===== src/rtl/psg_pkg.sv =====
// Shared types and constants for the stereo PSG: write-FSM states, register
// types, noise rate codes and the 2 dB attenuation table.
package psg_pkg;

    typedef enum logic {
        IDLE = 1'b0,
        WAIT = 1'b1
    } wr_state_t;

    typedef enum logic {
        TYPE_TONE = 1'b0,
        TYPE_VOL  = 1'b1
    } reg_type_t;

    localparam logic [1:0] NOISE_RATE_16    = 2'd0;
    localparam logic [1:0] NOISE_RATE_32    = 2'd1;
    localparam logic [1:0] NOISE_RATE_64    = 2'd2;
    localparam logic [1:0] NOISE_RATE_TONE2 = 2'd3;

    // Index 0 is loudest; entry 15 is silence.
    localparam logic [15:0][7:0] ATTEN_LUT = {
        8'd0,   8'd10,  8'd13,  8'd16,  8'd20,  8'd26,  8'd32,  8'd40,
        8'd51,  8'd64,  8'd81,  8'd102, 8'd128, 8'd161, 8'd203, 8'd255
    };

    function automatic logic [9:0] noise_period(input logic [1:0] rate);
        case (rate)
            NOISE_RATE_16: return 10'd16;
            NOISE_RATE_32: return 10'd32;
            NOISE_RATE_64: return 10'd64;
            default:       return 10'd0;
        endcase
    endfunction

endpackage


===== src/rtl/psg_tone_gen.sv =====
// Half-period divider: counts voice ticks down from the period and flips its
// toggle on every reload. The period is sampled only when reloading.
module psg_tone_gen (
    input  logic       CLK,
    input  logic       nRST,
    input  logic       tick,
    input  logic [9:0] period,
    output logic       tgl
);

    logic [9:0] cnt_q;

    // Reload on the tick that would take the count to zero, so a period P
    // gives exactly P ticks between toggles.
    always_ff @(posedge CLK) begin
        if (!nRST) begin
            cnt_q <= '0;
            tgl   <= 1'b0;
        end else if (tick) begin
            if (cnt_q <= 10'd1) begin
                cnt_q <= period;
                tgl   <= ~tgl;
            end else begin
                cnt_q <= cnt_q - 10'd1;
            end
        end
    end

endmodule


===== src/rtl/psg_stereo_core.sv =====
// SN76489-class sound generator: byte-bus register file with READY wait
// states, three tone voices, LFSR noise, per-voice panning and two PWM DACs.
module psg_stereo_core
    import psg_pkg::*;
#(
    parameter int                CLK_DIV     = 16,
    parameter int                LFSR_W      = 15,
    parameter logic [LFSR_W-1:0] LFSR_TAPS   = LFSR_W'(3),
    parameter int                PWM_W       = 8,
    parameter int                WAIT_CYCLES = 32
) (
    input  logic      CLK,
    input  logic      nRST,
    input  logic      nCE,
    input  logic      nWE,
    input  logic      PAN_SEL,
    input  logic [7:0] D,
    output logic      READY,
    output logic      AOUT_L,
    output logic      AOUT_R,
    output logic      SAMPLE_STB,
    output wr_state_t dbg_wr_state
);

    localparam int PRE_W = $clog2(CLK_DIV);
    localparam int WCW   = (WAIT_CYCLES > 1) ? $clog2(WAIT_CYCLES) : 1;
    localparam logic [WCW-1:0]    WAIT_LAST = WCW'(WAIT_CYCLES - 1);
    localparam logic [PRE_W-1:0]  PRE_LAST  = PRE_W'(CLK_DIV - 1);
    localparam logic [LFSR_W-1:0] LFSR_SEED = {1'b1, {(LFSR_W-1){1'b0}}};

    wr_state_t         state_q;
    logic [WCW-1:0]    wait_cnt_q;
    logic              strobe;
    logic              accept;
    logic              noise_wr;

    logic [2:0][9:0]   tone_q;
    logic [3:0][3:0]   vol_q;
    logic [2:0]        noise_q;
    logic [7:0]        pan_q;
    logic [1:0]        ch_q;
    reg_type_t         type_q;

    logic [PRE_W-1:0]  pre_cnt_q;
    logic              tick;
    logic [2:0]        tone_tgl;
    logic              noise_div_tgl;
    logic              noise_tgl;
    logic              noise_tgl_q;
    logic              noise_shift;
    logic              lfsr_msb_in;
    logic [LFSR_W-1:0] lfsr_q;
    logic [3:0]        voice_out;

    logic [9:0]        sum_l;
    logic [9:0]        sum_r;
    logic [PWM_W-1:0]  level_l_q;
    logic [PWM_W-1:0]  level_r_q;
    logic [PWM_W-1:0]  pwm_cnt_q;
    logic [PWM_W-1:0]  lat_l_q;
    logic [PWM_W-1:0]  lat_r_q;
    logic              stb_q;

    // Bus handshake: a write is accepted only in IDLE when nCE and nWE are both
    // low; READY stays low for WAIT_CYCLES cycles and until the strobe is released.
    assign strobe       = !nCE && !nWE;
    assign accept       = (state_q == IDLE) && strobe;
    assign READY        = (state_q == IDLE);
    assign dbg_wr_state = state_q;

    always_ff @(posedge CLK) begin
        if (!nRST) begin
            state_q    <= IDLE;
            wait_cnt_q <= '0;
        end else begin
            case (state_q)
                IDLE: begin
                    if (strobe) begin
                        state_q    <= WAIT;
                        wait_cnt_q <= '0;
                    end
                end
                WAIT: begin
                    if (wait_cnt_q == WAIT_LAST) begin
                        if (!strobe) state_q <= IDLE;
                    end else begin
                        wait_cnt_q <= wait_cnt_q + 1'b1;
                    end
                end
                default: state_q <= IDLE;
            endcase
        end
    end

    always_comb begin
        noise_wr = 1'b0;
        if (accept && !PAN_SEL) begin
            if (D[7]) noise_wr = !D[4] && (D[6:5] == 2'd3);
            else      noise_wr = (type_q == TYPE_TONE) && (ch_q == 2'd3);
        end
    end

    always_ff @(posedge CLK) begin
        if (!nRST) begin
            tone_q  <= '0;
            vol_q   <= {4{4'hF}};
            noise_q <= '0;
            pan_q   <= 8'hFF;
            ch_q    <= '0;
            type_q  <= TYPE_TONE;
        end else if (accept) begin
            if (PAN_SEL) begin
                pan_q <= D;
            end else if (D[7]) begin
                ch_q   <= D[6:5];
                type_q <= reg_type_t'(D[4]);
                for (int i = 0; i < 4; i++)
                    if (D[4] && D[6:5] == 2'(i)) vol_q[i] <= D[3:0];
                for (int i = 0; i < 3; i++)
                    if (!D[4] && D[6:5] == 2'(i)) tone_q[i][3:0] <= D[3:0];
            end else begin
                for (int i = 0; i < 4; i++)
                    if (type_q == TYPE_VOL && ch_q == 2'(i)) vol_q[i] <= D[3:0];
                for (int i = 0; i < 3; i++)
                    if (type_q == TYPE_TONE && ch_q == 2'(i)) tone_q[i][9:4] <= D[5:0];
            end
            if (noise_wr) noise_q <= D[2:0];
        end
    end

    assign tick = (pre_cnt_q == PRE_LAST);

    always_ff @(posedge CLK) begin
        if (!nRST) pre_cnt_q <= '0;
        else       pre_cnt_q <= tick ? '0 : pre_cnt_q + 1'b1;
    end

    for (genvar g = 0; g < 3; g++) begin : gen_tone
        psg_tone_gen u_tone (
            .CLK    (CLK),
            .nRST   (nRST),
            .tick   (tick),
            .period (tone_q[g]),
            .tgl    (tone_tgl[g])
        );
    end

    psg_tone_gen u_noise_div (
        .CLK    (CLK),
        .nRST   (nRST),
        .tick   (tick),
        .period (noise_period(noise_q[1:0])),
        .tgl    (noise_div_tgl)
    );

    // Rate 3 slaves the noise clock to voice 2: it flips whenever tone 2 reloads.
    assign noise_tgl   = (noise_q[1:0] == NOISE_RATE_TONE2) ? tone_tgl[2] : noise_div_tgl;
    assign noise_shift = noise_tgl && !noise_tgl_q;
    assign lfsr_msb_in = noise_q[2] ? ^(lfsr_q & LFSR_TAPS) : lfsr_q[0];

    always_ff @(posedge CLK) begin
        if (!nRST) begin
            noise_tgl_q <= 1'b0;
            lfsr_q      <= LFSR_SEED;
        end else begin
            noise_tgl_q <= noise_tgl;
            if (noise_wr)         lfsr_q <= LFSR_SEED;
            else if (noise_shift) lfsr_q <= {lfsr_msb_in, lfsr_q[LFSR_W-1:1]};
        end
    end

    always_comb begin
        voice_out = '0;
        for (int n = 0; n < 3; n++)
            voice_out[n] = (tone_q[n] <= 10'd1) ? 1'b1 : tone_tgl[n];
        voice_out[3] = lfsr_q[0];
    end

    // Four 8-bit amplitudes peak at 1020, so a 10-bit sum never wraps.
    always_comb begin
        sum_l = '0;
        sum_r = '0;
        for (int n = 0; n < 4; n++) begin
            if (voice_out[n] && pan_q[n+4]) sum_l = sum_l + {2'b00, ATTEN_LUT[vol_q[n]]};
            if (voice_out[n] && pan_q[n])   sum_r = sum_r + {2'b00, ATTEN_LUT[vol_q[n]]};
        end
    end

    always_ff @(posedge CLK) begin
        if (!nRST) begin
            level_l_q <= '0;
            level_r_q <= '0;
            pwm_cnt_q <= '0;
            lat_l_q   <= '0;
            lat_r_q   <= '0;
            stb_q     <= 1'b0;
        end else begin
            level_l_q <= sum_l[9 -: PWM_W];
            level_r_q <= sum_r[9 -: PWM_W];
            pwm_cnt_q <= pwm_cnt_q + 1'b1;
            stb_q     <= (pwm_cnt_q == '0);
            if (pwm_cnt_q == '0) begin
                lat_l_q <= level_l_q;
                lat_r_q <= level_r_q;
            end
        end
    end

    assign AOUT_L     = (pwm_cnt_q < lat_l_q);
    assign AOUT_R     = (pwm_cnt_q < lat_r_q);
    assign SAMPLE_STB = stb_q;

endmodule


===== config.mk =====
export PLATFORM = asap7
export DESIGN_NAME = psg_stereo_core
export DESIGN_NICKNAME = d
export VERILOG_FILES = /design/src/rtl/psg_pkg.sv /design/src/rtl/psg_tone_gen.sv /design/src/rtl/psg_stereo_core.sv
export SDC_FILE = /design/constraint.sdc
export NUM_CORES = 1
export LEC_CHECK = 0
export ABC_AREA = 0
export BUFFER_PORTS_ARGS = -buffer_cell BUFx2_ASAP7_75t_R
export CAP_MARGIN = 20
export CORE_MARGIN = 1
export CORE_UTILIZATION = 58
export CORNER = TC
export DETAILED_ROUTE_END_ITERATION = 8
export PLACE_DENSITY = 0.87
export SLEW_MARGIN = 15
export SYNTH_ARGS = -nofsm -noshare
export SYNTH_HDL_FRONTEND = slang
export SYNTH_HIERARCHICAL = 1
export SYNTH_MINIMUM_KEEP_SIZE = 0
export SYNTH_SLANG_ARGS = --single-unit

===== constraint.sdc =====
# times in ps, capacitances in fF
create_clock -name CLK -period 1020 [get_ports CLK]
set_input_delay 51 -clock CLK [delete_from_list [all_inputs] [get_ports CLK]]
set_output_delay 51 -clock CLK [all_outputs]
set_load 1 [all_outputs]

==> run summary, run 1 <==
The critical-path maximum fanout is 20. The pre-CTS worst setup slack is 120 ps. The worst hold path begins at PAN_SEL. The hold violation count in the final report came out at 0. The part of the cycle the worst path needs came out at 0.892. Synthesis instantiated 53 different standard cells from the library. In this run the critical register-to-register path is launched from tone_q[3]. The reported max-cap violation count came out at 0. The number of nets in the final layout is ~1500. The critical path buffer and inverter count came out at 4. The global-route wire length before repair is around 5300 microns. Clock-pin slew was measured on the worst setup and hold paths at between 15 and 20 ps. Setup repair after global routing left no endpoint under its margin.

The number of port buffers is 17. In the final timing run, aggregate negative setup slack is 0 ps. The mean routed wirelength per cell came out at 1.94 microns.

The synthesized design contains just over 200 register bits. The share of the synthesized area in the top cell type came out at 0.315. The endpoint arrival time on the critical path came out at about 1000 ps. The highest ir drop seen on vdd is approximately 0.96 mV. The number of placement rows is 66.

In the final layout, the share of cells above drive strength 1 is 0.317. The buffers inserted during post-CTS setup optimization came out at 0. In the detailed route, the total length drawn on M3 is between 1500 and 2000 microns. The final setup slack of the worst path came out at between 100 and 150 ps.

The register-to-register setup slack came out at between 100 and 150 ps. For this block, the routed nets add up to ~3200 microns of wire. The register area share after synthesis came out at 0.315. The via density per instance is slightly below 8. TritonCTS built the clock tree. The leakage power came out at ~200 nW. The number of cell instances on the worst register-to-register path came out at 25. The sequential cell area is 59.2 sq um. In the synthesized netlist, the number of instances is 1529. The headroom to the max-slew limit came out at 0.256. The number of detailed-routing iterations run before antenna repair is 4. The count of H-tree levels built during CTS is 1. In the post-synthesis netlist, the biggest area contributors are DFFHQNx1 (31%), AO21x1 (6.1%), OA211x2 (5.3%). For this run, the total global-route usage over all layers was measured as 0.0942.

The height of the die is approximately 20 microns. The total power after layout came out at around 0.5 mW. The number of buffers inserted by hold repair at cts is 7. The power density over the cells is 2550 mW/mm^2. The top-level I/O count came out at 18. The worst hold path terminates at pan_q[4]. The number of antenna-violating nets in the routed design came out at 0. The maximum number of pins on one net before global-route repair is slightly above 100. The count of vias placed by the detailed router is roughly 13000. The critical path launch point type is a register. The total global routing overflow came out at 0. The number of antenna diodes came out at 0. The hold-critical path depth is 4. The run finished with clean final reports. The area overhead of the layout relative to synthesis is 2.87%. The largest stage delay on the critical path came out at between 60 and 70 ps. The number of clock buffers inserted by TritonCTS came out at 26. Setup violations remaining at the end of the flow were counted as 0.

The largest buffer count on any clock path is 3. The number of clock sinks seen by CTS is approximately 200. The shortest period the worst path allows came out at roughly 910 ps. The capture point of the worst reg-to-reg path is level_r_q[5]. The number of gates resized after cts came out at 0. The max-slew violation total from the final report is 0. The cell type contributing the most total cell area after synthesis is DFFHQNx1. The starting utilization of the core area came out at 0.587. The routed length on M4 came out at about 290 microns.

The area of the core came out at around 320 sq um. The number of cells in the design after placement came out at 1598. Each instance of the synthesized netlist takes up on average 0.123 sq um. The root cell of the clock tree is BUFx4. Among all stages on the critical path, the largest delay is contributed by DFFHQNx1.

Routability-driven placement finished with a final weighted congestion of 0.581. The worst hold path belongs to the class input pin to register. The fmax is approximately 1.1 GHz. After detailed routing, the number of remaining DRC violations is 0. The worst setup path is of the register to register kind. For the pin with the worst max-slew slack, the measured transition is ~240 ps. For the worst setup path, the data required time is 1101 ps. The width of the die came out at roughly 20 microns. For this run, the leading register cell type out of synthesis is DFFHQNx1.

After the first detailed-routing iteration, the DRC count stood at 470. The final HPWL from detailed placement came out at between 2000 and 2500 microns. The cell class contributing the biggest share of worst-path delay is simple AND/OR/NAND/NOR gates. The via count of the first global-routing pass was between 10000 and 15000. Counting flops with an async set or reset pin after synthesis yields a share of 0. On the final layout, the worst clock skew is slightly above 9 ps. The synthesized area is around 190 sq um. The die area came out at 400 sq um. STA classifies the critical path endpoint as a register. The final cell count without fillers came out at approximately 1700. The clock network latency to the later pin of the worst-skew pair is approximately 100 ps. The post-layout utilization of the core is 0.604. The total of fill cells in the finished design came out at 1530. For this block, wires on M2 add up to 1210 microns. During synthesis, Yosys emitted a total of 36 warnings. The multi-input gate area in the final layout is 114 sq um.
-- routing by layer --
metal  vias to the layer above  part of all wire  global-route usage
M1                        5187                 -                   -
M2                        7045              0.38               0.225
M3                         725              0.51               0.197
M4                          62             0.092              0.0162
M5                           0             0.023              0.0168
M6                           0                 0                   0
M7                           -                 0                   0
-- per-stage QoR --
| stage | instance area [sq um] | hold slack, ps |
|---|---|---|
| floorplan | 188 | 63.1 |
| CTS | 194 | 8.24 |
| detailed placement | 186 | 64.5 |
| global route | 194 | 6.03 |
| finish | 194 | 12.4 |
| global placement | 186 | 64.4 |
-- cells in the mapped netlist (2+ instances only) --
master      n
BUFx6f     12
BUFx2      72
OA211x2    85
FAx1       23
XOR2x2     11
OA21x2     67
AO31x2      8
AO211x2     3
AND2x2     95
MAJx2      27
OAI22x1    13
NOR2x1     77
AND5x1      9
NAND2x1   105
AO33x2      4
OR2x2      28
AO221x2     5
OR5x1       2
AO32x1     14
NAND3x1    10
AND2x4      2
AND4x2     13
AOI21x1    26
NOR3x1      5
DFFHQNx1  203
AO21x1    131
AND4x1     44
BUFx3       4
AND3x1     99
OR3x2       8
NAND3x2     5
AOI221x1    4
OR3x1      43
INVx1     181
OAI21x1    23
AO221x1     5
OR4x1      11
AND3x2      5
XNOR2x2    26
AND3x4      8
-- cells in the final DEF, fill, tap and decap left out, drive strengths merged, types with 51 or more instances in the layout --
cell / instances
AND3: 112
NOR2: 78
DFFHQN: 203
AND2: 97
NAND2: 105
AO21: 132
OA211: 85
INV: 181
AND4: 57
BUF: 72
OA21: 67
OR3: 51
-- kinds of logic after synthesis --
logic type	share of synthesized area
AO/OA/AOI/OAI	0.235
XOR/XNOR	0.0315
adder cells (fa/ha/maj)	0.0438
buffers and inverters	0.0818
flip-flops	0.315
other	0.000232
AND/OR/NAND/NOR	0.293
-- final cells by class --
cell class	count	area share
multi-input cells	1055	0.587
flip-flops and latches	203	0.306
inverters	181	0.0409
clock buffers	45	0.0328
well taps	132	0.0199
repair buffers	27	0.0108
clock inverters	1	0.00166
tie cells	7	0.00158
-- worst max path at each step --
| stage | startpoint | to | slack (ps) | cells after the start |
|---|---|---|---|---|
| global placement | tone_q[1] | level_r_q[5] | 134 | 25 |
| global route | tone_q[3] | level_r_q[5] | 81 | 25 |
| CTS | tone_q[3] | level_r_q[5] | 116 | 25 |
| floorplan | tone_q[9] | level_r_q[5] | 167 | 29 |
| detailed placement | tone_q[3] | level_r_q[5] | 120 | 25 |
| finish | tone_q[3] | level_r_q[5] | 110 | 25 |
-- worst register-to-register path: stages, from the launching register on --
cell,delay [ps]
DFFHQNx1,63
AND4x1,47
AO31x2,61
NAND2x1,59
OR2x2,46
FAx1,38
INVx1,27
AO21x1,29
AO22x2,35
OA21x2,36
FAx1,32
INVx1,25
NAND2x1,18
AND4x1,35
XNOR2x2,39
INVx1,18
FAx1,29
XOR2x2,39
AND2x2,20
XNOR2x2,38
INVx1,16
FAx1,23
XOR2x2,43
OR2x2,19
AND4x2,34
OA21x2,21
-- power breakdown --
| group | switching (mW) | total, mW | internal, mW |
|---|---|---|---|
| Combinational | 0.0277 | 0.0496 | 0.0217 |
| Clock | 0.0848 | 0.197 | 0.112 |
| Sequential | 0.00332 | 0.247 | 0.243 |
| Total | 0.116 | 0.493 | 0.377 |
No activity file was read; power rests on OpenSTA's default activity.
==> run 2: changes to the inputs <==
--- a/config.mk
+++ b/config.mk
@@ -9,10 +9,11 @@
 export BUFFER_PORTS_ARGS = -buffer_cell BUFx2_ASAP7_75t_R
 export CAP_MARGIN = 20
 export CORE_MARGIN = 1
-export CORE_UTILIZATION = 58
+export CORE_UTILIZATION = 57
 export CORNER = TC
 export DETAILED_ROUTE_END_ITERATION = 8
-export PLACE_DENSITY = 0.87
+export HOLD_SLACK_MARGIN = 12.0
+export PLACE_DENSITY = 0.88
 export SLEW_MARGIN = 15
 export SYNTH_ARGS = -nofsm -noshare
 export SYNTH_HDL_FRONTEND = slang
==> constraint.sdc (replaced) <==
# times in ps, capacitances in fF
create_clock -name CLK -period 790 [get_ports CLK]
set_input_delay 39.5 -clock CLK [delete_from_list [all_inputs] [get_ports CLK]]
set_output_delay 39.5 -clock CLK [all_outputs]
set_load 1 [all_outputs]
==> run summary, run 2 (same netlist as run 1, synthesis figures left out) <==
The largest stage delay on the critical path came out at 55 ps (-8 ps). The net switching power figure came out at 0.148 mW (+28%). The reported max-cap violation count came to 0 (unchanged).

The number of placement rows is 66 (unchanged). The worst setup path is of the register to register kind. The highest ir drop seen on vdd is 1.24 mV (+30%).

The shortest period the worst path allows is 781 ps (-129 ps). The final cell count without fillers came to 1682 (+1.9%). The post-placement cell area is 188 sq um (+0.66%). The hold-critical path depth came out at 3 (-1).

The leakage power came out at 208 nW (+2.7%). The critical path launch point type is a register. The post-route cell area is 196 sq um (+1.3%). The number of cells in the design after placement came to 1611 (+0.81%). The critical path buffer and inverter count is 2 (-2). The number of detailed-routing iterations run before antenna repair is 4 (unchanged). The multi-input gate area in the final layout was 114 sq um (about the same). The endpoint arrival time on the critical path is 859 ps (-131 ps). The routed length on M4 is 280 microns (-4.8%). The number of cell instances on the worst register-to-register path is 24 (-4.0%).

The signal on the critical path passes through AND4x2 > AO31x2 > BUFx3 > NAND2x1 > NOR2x1 > XNOR2x2 > OR4x1 > OAI21x1 > AO32x1 > FAx1 > FAx1 > INVx1 > MAJx2 > MAJx2 > FAx1 > XNOR2x2 > AND3x1 > AND3x1 > OA21x2 > OR4x1 > NOR3x1 > AO32x1 > OR3x1 > AND3x1. In the layout the commonest cells are DFFHQNx1 (203), INVx1 (179), AO21x1 (131), NAND2x1 (104), AND3x1 (99). The critical-path maximum fanout is 19 (-5.0%). The overall global routing resource usage is 0.0960 (+0.00180).

The number of nets in the final layout came out at 1569 (+2.1%). The headroom to the max-slew limit is 0.229 (-0.0266). The number of DRC violations after detailed-routing iteration 0 came out at 499 (+6.2%).

The weighted congestion reported at the end of routability-driven placement came out at 0.589 (+1.4%). TritonCTS built the clock tree. The post-layout utilization of the core came out at 0.609 (+0.00444).

The mean routed wirelength per cell is 1.95 microns (+0.52%). The number of antenna diodes came out at 0 (unchanged). The min-delay analysis places its worst path in the category input pin to register.

The combinational cell fraction of total power is 0.104 (+0.003). The cell sitting at the root of the clock tree is a BUFx4. The part of the cycle the worst path needs is 0.988 (+0.0961).

The via count of the first global-routing pass is 11900 (+3.2%). The run finished with clean final reports. The total global routing overflow is 0 (unchanged). The number of remaining DRC errors came to 0 (unchanged). The capture point of the worst reg-to-reg path is level_l_q[6]. The transition at the pin with the smallest max-transition slack came out at 247 ps (+8.53 ps). The total of fill cells in the finished design is 1503 (-1.8%). The sequential cell area came to 59.2 sq um (unchanged). The setup skew after layout is 8.31 ps (-0.934 ps). The worst hold path begins at D[0]. The launch instance of the worst register-to-register path is tone_q[9].

The final HPWL from detailed placement is 2350 microns (+1.5%). The clock slew at the register clock pins of the worst setup and hold paths is 15 ps (about the same). The height of the die was 20.2 microns (+0.78%). The via density per instance is 7.80 (-1.1%). The cell internal power dissipation came out at 0.491 mW (+30%). The largest buffer count on any clock path is 3 (unchanged).

The total of endpoints with negative setup slack in the final report is 0 (unchanged). The number of clock buffers inserted by TritonCTS is 25 (-3.8%). The clock network latency to the later pin of the worst-skew pair is 97 ps (-3 ps). The top-level I/O count came to 18 (unchanged).

The number of clock sinks seen by CTS is 203 (unchanged). The relative contribution of the clock network to total power came out at 0.398 (about the same). The maximum number of pins on one net before global-route repair came out at 122 (+21%). On the critical path, the stage with the largest delay is an instance of DFFHQNx1. The area of the core came to 322 sq um (+0.60%). The wire length on M2 was 1240 microns (+2.6%). The global-route wire length before repair is 5410 microns (+2.4%). The count of H-tree levels built during CTS is 1 (unchanged). The max-slew violation total from the final report is 0 (unchanged).

The worst path required time came out at 868 ps (-232 ps). The fraction of layout cells with a size suffix above 1 is 0.334 (+0.0162). The number of antenna-violating nets in the routed design came out at 0 (unchanged). The portion of total power attributed to sequential cells came out at 0.498 (-0.002). The starting utilization of the core area is 0.584 (-0.00351).

The hold violation count in the final report came out at 0 (unchanged). The fmax is 1.28 GHz (+17%). The die area is 407 sq um (+1.6%).

The register-to-register setup slack is 9 ps (-101 ps). Broken down by cell family, the worst path's largest delay share belongs to simple AND/OR/NAND/NOR gates. The M3 routed wirelength is 1700 microns (+4.5%).

The number of port buffers came out at 17 (unchanged). The power density over the cells is 3260 mW/mm^2 (+28%). The library cell used most frequently in the layout, excluding fill and tap cells, is DFFHQNx1. The worst-case hold path end point is tone_q[4]. Setup repair after global routing could not meet its margin everywhere. The width of the die is 20.2 microns (+0.78%). The fraction of power spent switching nets is 0.232 (-0.00297). The count of vias placed by the detailed router came out at 13100 (+0.74%). The tightest hold margin was 20.8 ps (+8.41 ps). The area overhead of the layout relative to synthesis came out at 4.25%. STA classifies the critical path endpoint as a register. The total wire length after detailed routing is 3280 microns (+2.4%).
## run 2: cell types whose count changed in the layout (fill, tap and decap cells not counted), sizes merged
cell / before / now
CKINVDC: 1 / 0
BUF: 72 / 102
INV: 181 / 183
## run 2: final cells by class
class / instances / share of cell area
inverters: 181 / 0.0405
multi-input cells: 1055 / 0.579
clock inverters: 2 / 0.000743
flip-flops and latches: 203 / 0.302
well taps: 132 / 0.0196
repair buffers: 60 / 0.0249
tie cells: 7 / 0.00156
clock buffers: 42 / 0.0317
## run 2: metrics by stage
| stage | total power, mW | TNS (ps) | setup slack [ps] |
|---|---|---|---|
| 5_1_grt | 0.655 | -35.0 | -10.1 |
| 6_report | 0.639 | 0 | 9.44 |
| 4_1_cts | 0.641 | 0 | 0.744 |
| 3_5_place_dp | 0.393 | -6.15 | -3.50 |
| 3_3_place_gp | 0.392 | 0 | 13.0 |
| 2_1_floorplan | 0.388 | -67.0 | -36.0 |
## run 2: worst max path at each step
| stage | from | to | slack (ps) | depth (start not counted) |
|---|---|---|---|---|
| after floorplan | tone_q[8] | level_r_q[5] | -36 | 29 |
| after global placement | tone_q[8] | level_r_q[5] | 13 | 25 |
| after detailed placement | tone_q[8] | level_r_q[5] | -3 | 23 |
| after CTS | tone_q[1] | level_r_q[5] | 0.7 | 23 |
| after global routing | tone_q[9] | level_r_q[6] | -10 | 24 |
| final | tone_q[9] | level_l_q[6] | 9 | 24 |
## run 2: power groups by stage
| stage | clock network [mW] | logic [mW] | registers [mW] |
|---|---|---|---|
| after floorplan | 0 | 0.0610 | 0.327 |
| after global placement | 0 | 0.0638 | 0.328 |
| after detailed placement | 0 | 0.0645 | 0.328 |
| after CTS | 0.256 | 0.0664 | 0.318 |
| after global routing | 0.267 | 0.0701 | 0.318 |
| final | 0.254 | 0.0668 | 0.318 |
## run 2: what timing repair did
| action | CTS | global route |
|---|---|---|
| endpoints found under the hold margin | 45 | 0 |
| hold buffers | 18 | 0 |
| setup buffers | 2 | 7 |
| setup endpoints to repair | 2 | 8 |
| resized for setup | 1 | 1 |
| pin swaps | 5 | 13 |
## run 2: routing by layer
metal | vias to the layer above | GRT usage | share of wire
M1 | 5249 | - | -
M2 | 7110 | 0.233 | 0.38
M3 | 711 | 0.204 | 0.52
M4 | 45 | 0.0114 | 0.085
M5 | 0 | 0.0140 | 0.018
M6 | 0 | 0 | 0
M7 | - | 0 | 0
## run 2: worst reg2reg max path: cells and delay by family, from the launching register on
family | cells | stage delay (ps)
AOI/OAI and AO/OA | 5 | 129
DFF | 1 | 55
adders and majority gates | 5 | 150
xor gates and xnor gates | 2 | 81
and+or+nand+nor | 10 | 287
buffers and inverters | 2 | 60
==> run 3: changes to the inputs <==
--- a/config.mk
+++ b/config.mk
@@ -14,6 +14,7 @@
 export DETAILED_ROUTE_END_ITERATION = 8
 export HOLD_SLACK_MARGIN = 12.0
 export PLACE_DENSITY = 0.88
+export SETUP_SLACK_MARGIN = 50.0
 export SLEW_MARGIN = 15
 export SYNTH_ARGS = -nofsm -noshare
 export SYNTH_HDL_FRONTEND = slang
==> run summary, run 3 (same netlist as run 1, synthesis figures left out) <==
The headroom to the max-slew limit is 0.350 (+0.121). The mean routed wirelength per cell is 1.98 microns (+1.7%). The endpoint arrival time on the critical path is 850 ps (-9 ps).

The width of the die came out at 20.2 microns (unchanged). The relative contribution of the clock network to total power is 0.409 (+0.011). The reported max-cap violation count is 0 (unchanged). The sequential cell area is 59.2 sq um (unchanged). The number of nets in the final layout is 1583 (+0.89%). The final HPWL from detailed placement is 2390 microns (+1.6%). The combinational cell fraction of total power is 0.106 (+0.002). The type of the worst setup path is register to register. The part of the cycle the worst path needs is 0.970 (-0.0179). The post-placement cell area came out at 188 sq um (+0.16%).

The number of remaining DRC errors came out at 0 (unchanged). The tightest hold margin is 15.6 ps (-5.24 ps). The fmax is 1.30 GHz (+1.8%). The critical-path maximum fanout came out at 3 (-16). The total of fill cells in the finished design came out at 1514 (+0.73%). The hold violation count in the final report is 0 (unchanged). The total power after layout came out at 0.655 mW (+2.5%). The transition at the pin with the smallest max-transition slack is 208 ps (-38.8 ps). The portion of total power attributed to sequential cells came to 0.485 (-0.013). The number of clock sinks seen by CTS came out at 203 (unchanged). The count of H-tree levels built during CTS is 1 (unchanged). The number of antenna-violating nets in the routed design came to 0 (unchanged). The top-level I/O count came out at 18 (unchanged). The max-slew violation total from the final report is 0 (unchanged). The setup TNS is 0 ps (unchanged). Leaving out fill and tap cells, the most frequent cell in the layout is DFFHQNx1. The number of placement rows is 66 (unchanged). The worst setup path is captured at a register. The largest buffer count on any clock path is 3 (unchanged). The final cell count without fillers is 1698 (+0.95%). Leaving out fill and tap cells, the most frequent cells in the layout are DFFHQNx1 (203), INVx1 (179), AO21x1 (130), NAND2x1 (101), AND3x1 (98).

The clock slew at the register clock pins of the worst setup and hold paths is 16 ps (about the same). The number of DRC violations after detailed-routing iteration 0 is 404 (-19%). The via count of the first global-routing pass came out at 11900 (+0.23%). The height of the die came out at 20.2 microns (unchanged). The via density per instance is 7.78 (-0.28%). The clock tree from TritonCTS is built. The fraction of power spent switching nets is 0.238 (+0.00594). The power density over the cells was 3310 mW/mm^2 (+1.4%). The overall global routing resource usage came to 0.0967 (+0.000787). The number of antenna diodes is 0 (unchanged). The global-route wire length before repair is 5430 microns (+0.28%). The run finished with clean final reports. The area overhead of the layout relative to synthesis came out at 5.37%.

Setup repair after global routing could not meet its margin everywhere. The cell sitting at the root of the clock tree is a BUFx4. The weighted congestion reported at the end of routability-driven placement is 0.598 (+1.6%). The post-route cell area came to 198 sq um (+1.1%).

The number of port buffers is 17 (unchanged). The type of the most critical hold path is input pin to register. The fraction of layout cells with a size suffix above 1 came to 0.344 (+0.0100). The shortest period the worst path allows is 766 ps (-14.2 ps). The multi-input gate area in the final layout came out at 114 sq um (+0.27%).

The number of clock buffers inserted by TritonCTS was 25 (unchanged). The total wire length after detailed routing came out at 3370 microns (+2.6%). The starting utilization of the core area came out at 0.584 (unchanged). The clock network latency to the later pin of the worst-skew pair is 100 ps (+4 ps). The number of cells in the design after placement is 1613 (+0.12%). The cell internal power dissipation came out at 0.499 mW (+1.7%). The area of the core came out at 322 sq um (unchanged). The leakage power is 212 nW (+2.0%). The count of vias placed by the detailed router is 13200 (+0.67%). The maximum number of pins on one net before global-route repair is 90 (-26%). The setup skew after layout came out at 9.20 ps (+0.883 ps).

The pre-CTS worst setup slack is -0.678 ps (+2.82 ps). The worst path required time came to 873 ps (+5 ps). The total of endpoints with negative setup slack in the final report is 0 (unchanged). STA classifies the critical path startpoint as a register.

The number of detailed-routing iterations run before antenna repair is 4 (unchanged). The final setup slack of the worst path came to 23.6 ps (+14.2 ps). The net switching power figure came to 0.156 mW (+5.1%).

The highest ir drop seen on vdd is 1.19 mV (-4.1%). The die area came out at 407 sq um (unchanged). The total global routing overflow came out at 0 (unchanged).

The post-layout utilization of the core was 0.615 (+0.00651).
[run 3: final timing paths]
path,start,end,slack [ps],depth (start not counted)
setup / recovery,tone_q[9],level_r_q[5],24,25
hold / removal,PAN_SEL,pan_q[5],16,5
setup reg to reg,tone_q[9],level_r_q[5],24,25
hold reg to reg,pan_q[0],pan_q[0],66,2
[run 3: cell type report]
type / count / share of cell area
well taps: 132 / 0.0194
clock buffers: 41 / 0.0321
multi-input cells: 1055 / 0.575
flip-flops and latches: 203 / 0.299
tie cells: 7 / 0.00154
clock inverters: 5 / 0.00221
repair buffers: 74 / 0.0315
inverters: 181 / 0.0401
[run 3: per-layer routing]
metal	vias to the layer above	track usage	part of all wire	wire length [microns]
M1	5279	-	-	-
M2	7196	0.227	0.37	1240
M3	679	0.210	0.52	1750
M4	49	0.0144	0.094	315
M5	0	0.0147	0.018	59
M6	0	0	0	0
M7	-	0	0	0
[run 3: power by group through the flow]
| stage | combinational (mW) | clock, mW | sequential (mW) |
|---|---|---|---|
| 2_1_floorplan | 0.0619 | 0 | 0.327 |
| 3_3_place_gp | 0.0636 | 0 | 0.328 |
| 3_5_place_dp | 0.0646 | 0 | 0.328 |
| 4_1_cts | 0.0681 | 0.270 | 0.318 |
| 5_1_grt | 0.0726 | 0.280 | 0.318 |
| 6_report | 0.0694 | 0.268 | 0.318 |
[run 3: repair_timing]
| action | 4_1_cts | 5_1_grt |
|---|---|---|
| setup buffers | 8 | 14 |
| gates resized for setup | 6 | 2 |
| pin swaps | 20 | 26 |
| endpoints found under the setup margin | 8 | 8 |
| hold buffers | 16 | 1 |
| endpoints found under the hold margin | 45 | 1 |
[run 3: critical path, stage by stage, from the launching register on]
cell      delay [ps]
DFFHQNx1          56
AND4x2            40
AO31x2            28
NAND2x2           12
OR3x1             36
FAx1              31
INVx1             23
AO21x1            29
AO22x2            29
OA21x2            29
FAx1              30
INVx1             26
NAND2x1           16
AND4x1            35
XNOR2x2           41
INVx2             13
FAx1              24
XOR2x2            39
AND2x2            20
XNOR2x2           40
INVx2             12
FAx1              20
XOR2x2            41
OR2x2             19
AND4x2            34
OA21x2            22
